$ cat config.mk
export PLATFORM = asap7
export DESIGN_NAME = set_reset_flag_bank
export DESIGN_NICKNAME = d
export VERILOG_FILES = /design/src/rtl/set_reset_flag_bank.sv
export SDC_FILE = /design/constraint.sdc
export NUM_CORES = 1
export LEC_CHECK = 0
export ABC_AREA = 1
export BUFFER_PORTS_ARGS = -buffer_cell BUFx3_ASAP7_75t_R
export CORE_AREA = 1 1 7 7.2
export CORNER = TC
export CTS_CLUSTER_SIZE = 14
export DETAILED_ROUTE_END_ITERATION = 12
export DIE_AREA = 0 0 8 8.2
export PLACE_DENSITY = 0.87
export SLEW_MARGIN = 20
export SYNTH_ARGS = -nofsm -noshare
export SYNTH_HDL_FRONTEND = slang
export SYNTH_SLANG_ARGS = --single-unit
$ cat constraint.sdc
# times in ps, capacitances in fF
create_clock -name clock -period 1430 [get_ports clock]
set_clock_uncertainty 15 [all_clocks]
set_input_delay 286 -clock clock [delete_from_list [all_inputs] [get_ports clock]]
set_output_delay 286 -clock clock [all_outputs]
set_load 3 [all_outputs]
$ cat src/rtl/set_reset_flag_bank.sv
// Bank of WIDTH set/reset flags with change pulses, popcount and any-flag summary.
// Optional sticky per-channel overflow flags: define SET_RESET_FLAG_BANK_OVERFLOW_EN.
module set_reset_flag_bank #(
    parameter int               WIDTH         = 8,
    parameter logic [WIDTH-1:0] RESET_VALUE   = '0,
    parameter int               CONFLICT_MODE = 0,
    parameter int               EDGE_SET      = 0
) (
    input  logic                         clock,
    input  logic                         resetn,
    input  logic [WIDTH-1:0]             set,
    input  logic [WIDTH-1:0]             reset,
    input  logic                         clear_all,
    output logic [WIDTH-1:0]             state,
    output logic [WIDTH-1:0]             rise,
    output logic [WIDTH-1:0]             fall,
    output logic                         any,
    output logic [$clog2(WIDTH+1)-1:0]   count
`ifdef SET_RESET_FLAG_BANK_OVERFLOW_EN
    ,
    output logic [WIDTH-1:0]             overflow
`endif
);

    localparam int CW = $clog2(WIDTH+1);

    typedef enum logic [1:0] {
        SET_WINS   = 2'd0,
        RESET_WINS = 2'd1,
        TOGGLE     = 2'd2,
        HOLD       = 2'd3
    } conflict_e;

    localparam conflict_e POLICY = conflict_e'(CONFLICT_MODE[1:0]);

    function automatic logic [CW-1:0] popcount(input logic [WIDTH-1:0] v);
        logic [CW-1:0] n;
        n = '0;
        for (int unsigned i = 0; i < WIDTH; i++) begin
            n = n + CW'(v[i]);
        end
        return n;
    endfunction

    logic [WIDTH-1:0] set_prev;
    logic [WIDTH-1:0] es;
    logic [WIDTH-1:0] both;
    logic [WIDTH-1:0] conflict_val;
    logic [WIDTH-1:0] next_state;

    always_comb begin
        es   = (EDGE_SET != 0) ? (set & ~set_prev) : set;
        both = es & reset;
        conflict_val = state;
        case (POLICY)
            SET_WINS:   conflict_val = '1;
            RESET_WINS: conflict_val = '0;
            TOGGLE:     conflict_val = ~state;
            HOLD:       conflict_val = state;
        endcase
        // Per bit: conflict resolution, lone set, lone reset (forces 0), else hold.
        if (clear_all) begin
            next_state = '0;
        end else begin
            next_state = (both & conflict_val) | (es & ~reset) | (~es & ~reset & state);
        end
    end

    always_ff @(posedge clock or negedge resetn) begin
        if (!resetn) begin
            state    <= RESET_VALUE;
            rise     <= '0;
            fall     <= '0;
            count    <= popcount(RESET_VALUE);
            set_prev <= '0;
        end else begin
            state    <= next_state;
            rise     <= next_state & ~state;
            fall     <= state & ~next_state;
            count    <= popcount(next_state);
            set_prev <= set;
        end
    end

    assign any = |state;

`ifdef SET_RESET_FLAG_BANK_OVERFLOW_EN
    logic [WIDTH-1:0] overflow_next;

    always_comb begin
        if (clear_all) begin
            overflow_next = '0;
        end else begin
            overflow_next = (overflow | (es & state)) & ~reset;
        end
    end

    always_ff @(posedge clock or negedge resetn) begin
        if (!resetn) begin
            overflow <= '0;
        end else begin
            overflow <= overflow_next;
        end
    end
`endif

endmodule

==> summary.md <==
| Metric | Value |
|---|---|
| Status | `complete, no violations` |
| Gpl congestion | `0.469` |
| Endpoints failing hold | `0` |
| CTS tree | `done` |
| Top cell by count, worst path | `INVx1` |
| Clock root buffer | `BUFx2` |
| Layout Nets | `233` |
| Area Growth Syn to Fin | `37.9%` |
| M2 Routed Length | `94 microns` |
| Cells after Synth | `approximately 130` |
| Layout cell share with drive strength beyond 1 | `between 30% and 40%` |
| DR WL M3 | `139 microns` |
| Final setup TNS | `0 ps` |
| PD cells | `1920 nW/um^2` |
| Crit. End Element | `flop` |
| Yosys Warn Count | `1` |
| Hold path endpoint | `rise[5]` |
| Insertion delay to the later sink of the worst-skew pair | `slightly below 50 ps` |
| Reg2reg path depth | `14` |
| Max Root-Sink Buffers | `2` |
| Die extent in y | `between 8 and 9 microns` |
| Number of buffers created by CTS | `3` |
| Initial Utilization | `between 50% and 60%` |
| Fin crit period | `approximately 700 ps` |
| Num rows | `22` |
| Routed wl M4 | `24 microns` |
| Post-synthesis sequential area ratio | `slightly below 60%` |
| Highest Clock Rate | `1470 MHz` |
| Worst vdd ir | `between 600 and 700 uV` |
| Netlist cell types | `16` |
| Worst path top cell family by delay | `adder cells` |
| Placed Cells | `between 200 and 250` |
| CP max stage delay | `about 110 ps` |
| Startpoint Class | `input port` |
| Final cell count without fillers | `253` |
| CP bufs+invs | `7` |
| Detailed Route Iter0 Violations | `11` |
| Yosys reg bits | `28` |
| DR vias | `between 1k and 1.5k` |
| Max Fanout on Critical Path | `4` |
| Slowest cell on crit path | `FAx1` |
| First-pass GRT wire length | `about 480 microns` |
| Diode count | `0` |
| Crit path DAT | `~700 ps` |
| Least-Margin Pin Slew | `around 130 ps` |
| H-tree depth | `1` |
| Global-route usage over all layers | `~5.7%` |
| Finish-stage setup viols | `0` |
| Tcrit/Tclk final | `between 40% and 50%` |
| Final ANT Viol Nets | `0` |
| Hold buffer count at CTS | `0` |
| Routed WL | `roughly 280 microns` |
| Initial DRT Pass Iterations | `2` |
| Mapped Area | `between 15 and 20 sq um` |
| Worst-path cell chain | `BUFx3 -> INVx1 -> AO21x1 -> NAND2x1 -> INVx1 -> FAx1 -> INVx1 -> FAx1 -> INVx1 -> FAx1 -> INVx1 -> FAx1 -> INVx1 -> NAND3x1 -> NAND2x1` |
| TritonCTS Sinks | `28` |
| DRC viols | `0` |
| Static Leak | `16.0 nW` |
| Area of the core | `about 35 sq um` |
| Critical Path RT | `1447 ps` |
| Max Slew Vio Count | `0` |
| MaxCap Viol Count | `0` |
| Vias per inst | `between 4 and 5` |
| Hold Crit Class | `reg -> reg` |
| WS Path Type | `in -> reg` |
| Reg clk slew, reported paths | `around 44 ps` |
| Wirelength per Cell | `1.09 microns` |
| Worst slew margin | `between 50% and 60%` |
| Resized cells post-CTS | `0` |
| Die area | `about 66 sq um` |
| RSZ-0062 raised after global routing | `no` |
| Postcts setup bufs | `0` |
| Grt total ovfl | `0` |
| Worst Hold Launch | `state[5]` |
| Hold depth | `2` |
| Die width | `8 microns` |
| Port buffer count | `47` |
| Synthesized area per cell | `between 0.1 and 0.15 sq um` |
| HPWL Detailed | `between 200 and 250 microns` |
| # IOs | `48` |
| Largest net degree at the start of global routing | `29` |
| Vias in the first global route | `approximately 1.1k` |
| Reg2reg end | `count[2]` |
| Reg-to-reg slack, setup | `917 ps` |
| RR Startpoint | `state[0]` |
power breakdown:
part           leakage (nW)  switching [mW]  internal (mW)
Sequential             4.50        0.000935         0.0193
Combinational          11.1         0.00985        0.00771
Clock                 0.443         0.00630        0.00453
Total                  16.0          0.0171         0.0315
layout make-up:
type                       instances  area [sq um]
sequential                        28          10.6
fill                             170          9.94
multi-input combinational         49          5.25
tie                               28          1.22
clock buffer                       4         0.394
tap                               44          1.28
timing repair buffer              47          4.11
inverter                          53          2.46
cells in the final DEF (no fill, tap or decap):
master       Yosys  routed
BUFx3            0      47
INVx1           45      45
DFFASRHQNx1     28      28
TIEHIx1          1      28
NAND2x1         10      10
NOR2x1          10      10
AND2x2           8       8
INVx2            7       7
AO21x1           7       7
FAx1             4       4
OAI21x1          3       3
BUFx2            0       3
NAND3x1          2       2
XOR2x2           2       2
INVx4            1       1
NOR3x1           1       1
AND4x2           1       1
AND4x1           1       1
BUFx8            0       1
how the worst max path moves through the flow:
stage	from	end	slack [ps]	cells after the start
final	reset[1]	count[2]	750	15
after global placement	reset[1]	count[2]	702	15
after floorplan	reset[1]	count[2]	737	14
after CTS	reset[1]	count[2]	748	15
after detailed placement	reset[1]	count[2]	692	15
after global routing	reset[1]	count[2]	720	15
kinds of logic after synthesis:
family                     synth area share, %
and+or+nand+nor                           17.1
AOI/OAI and AO/OA                         5.24
other                                    0.238
buffers and inverters                     13.4
adders and majority gates                 4.44
DFF                                       57.8
xor gates and xnor gates                  1.75
flip-flops by register name, summed over array words and instances, names as in the netlist:
name	flops
rise	8
state	8
count	4
fall	8
per-layer routing:
metal / global-route usage [%] / share of wire, %
M2: 11.6 / 34
M3: 12.1 / 50
M4: 1.17 / 8.7
M5: 3.24 / 6.2
M6: 0 / 0
M7: 0 / 0
worst reg2reg max path, stage by stage (launching register included):
cell         delay, ps
DFFASRHQNx1         73
INVx2               19
AO21x1              23
NAND2x1             14
INVx1               21
FAx1                47
INVx1               19
FAx1                39
INVx1               17
FAx1                22
INVx1               19
FAx1               108
INVx1               33
NAND3x1             16
NAND2x1             12
metrics by stage:
stage | worst slack, ps | cell area (sq um) | util [%] | total power, mW | hold WS (ps)
after floorplan | 737 | 19.6 | - | 0.0325 | 64.0
after global placement | 702 | 24.9 | 70.7 | 0.0384 | 58.2
after detailed placement | 692 | 24.9 | 70.7 | 0.0385 | 58.9
after CTS | 748 | 25.3 | 71.8 | 0.0488 | 56.9
after global routing | 720 | 25.3 | 71.8 | 0.0503 | 60.2
final | 750 | 25.3 | 71.8 | 0.0486 | 56.0
synth_stat cells:
library cell,instances,area [sq um]
INVx1,45,1.97
DFFASRHQNx1,28,10.6
NAND2x1,10,0.875
NOR2x1,10,0.875
AND2x2,8,0.700
AO21x1,7,0.612
INVx2,7,0.408
FAx1,4,0.816
OAI21x1,3,0.350
NAND3x1,2,0.321
XOR2x2,2,0.321
AND4x1,1,0.102
AND4x2,1,0.117
INVx4,1,0.0875
NOR3x1,1,0.160
TIEHIx1,1,0.0437
Note: power is estimated with default switching activity, not from simulation.
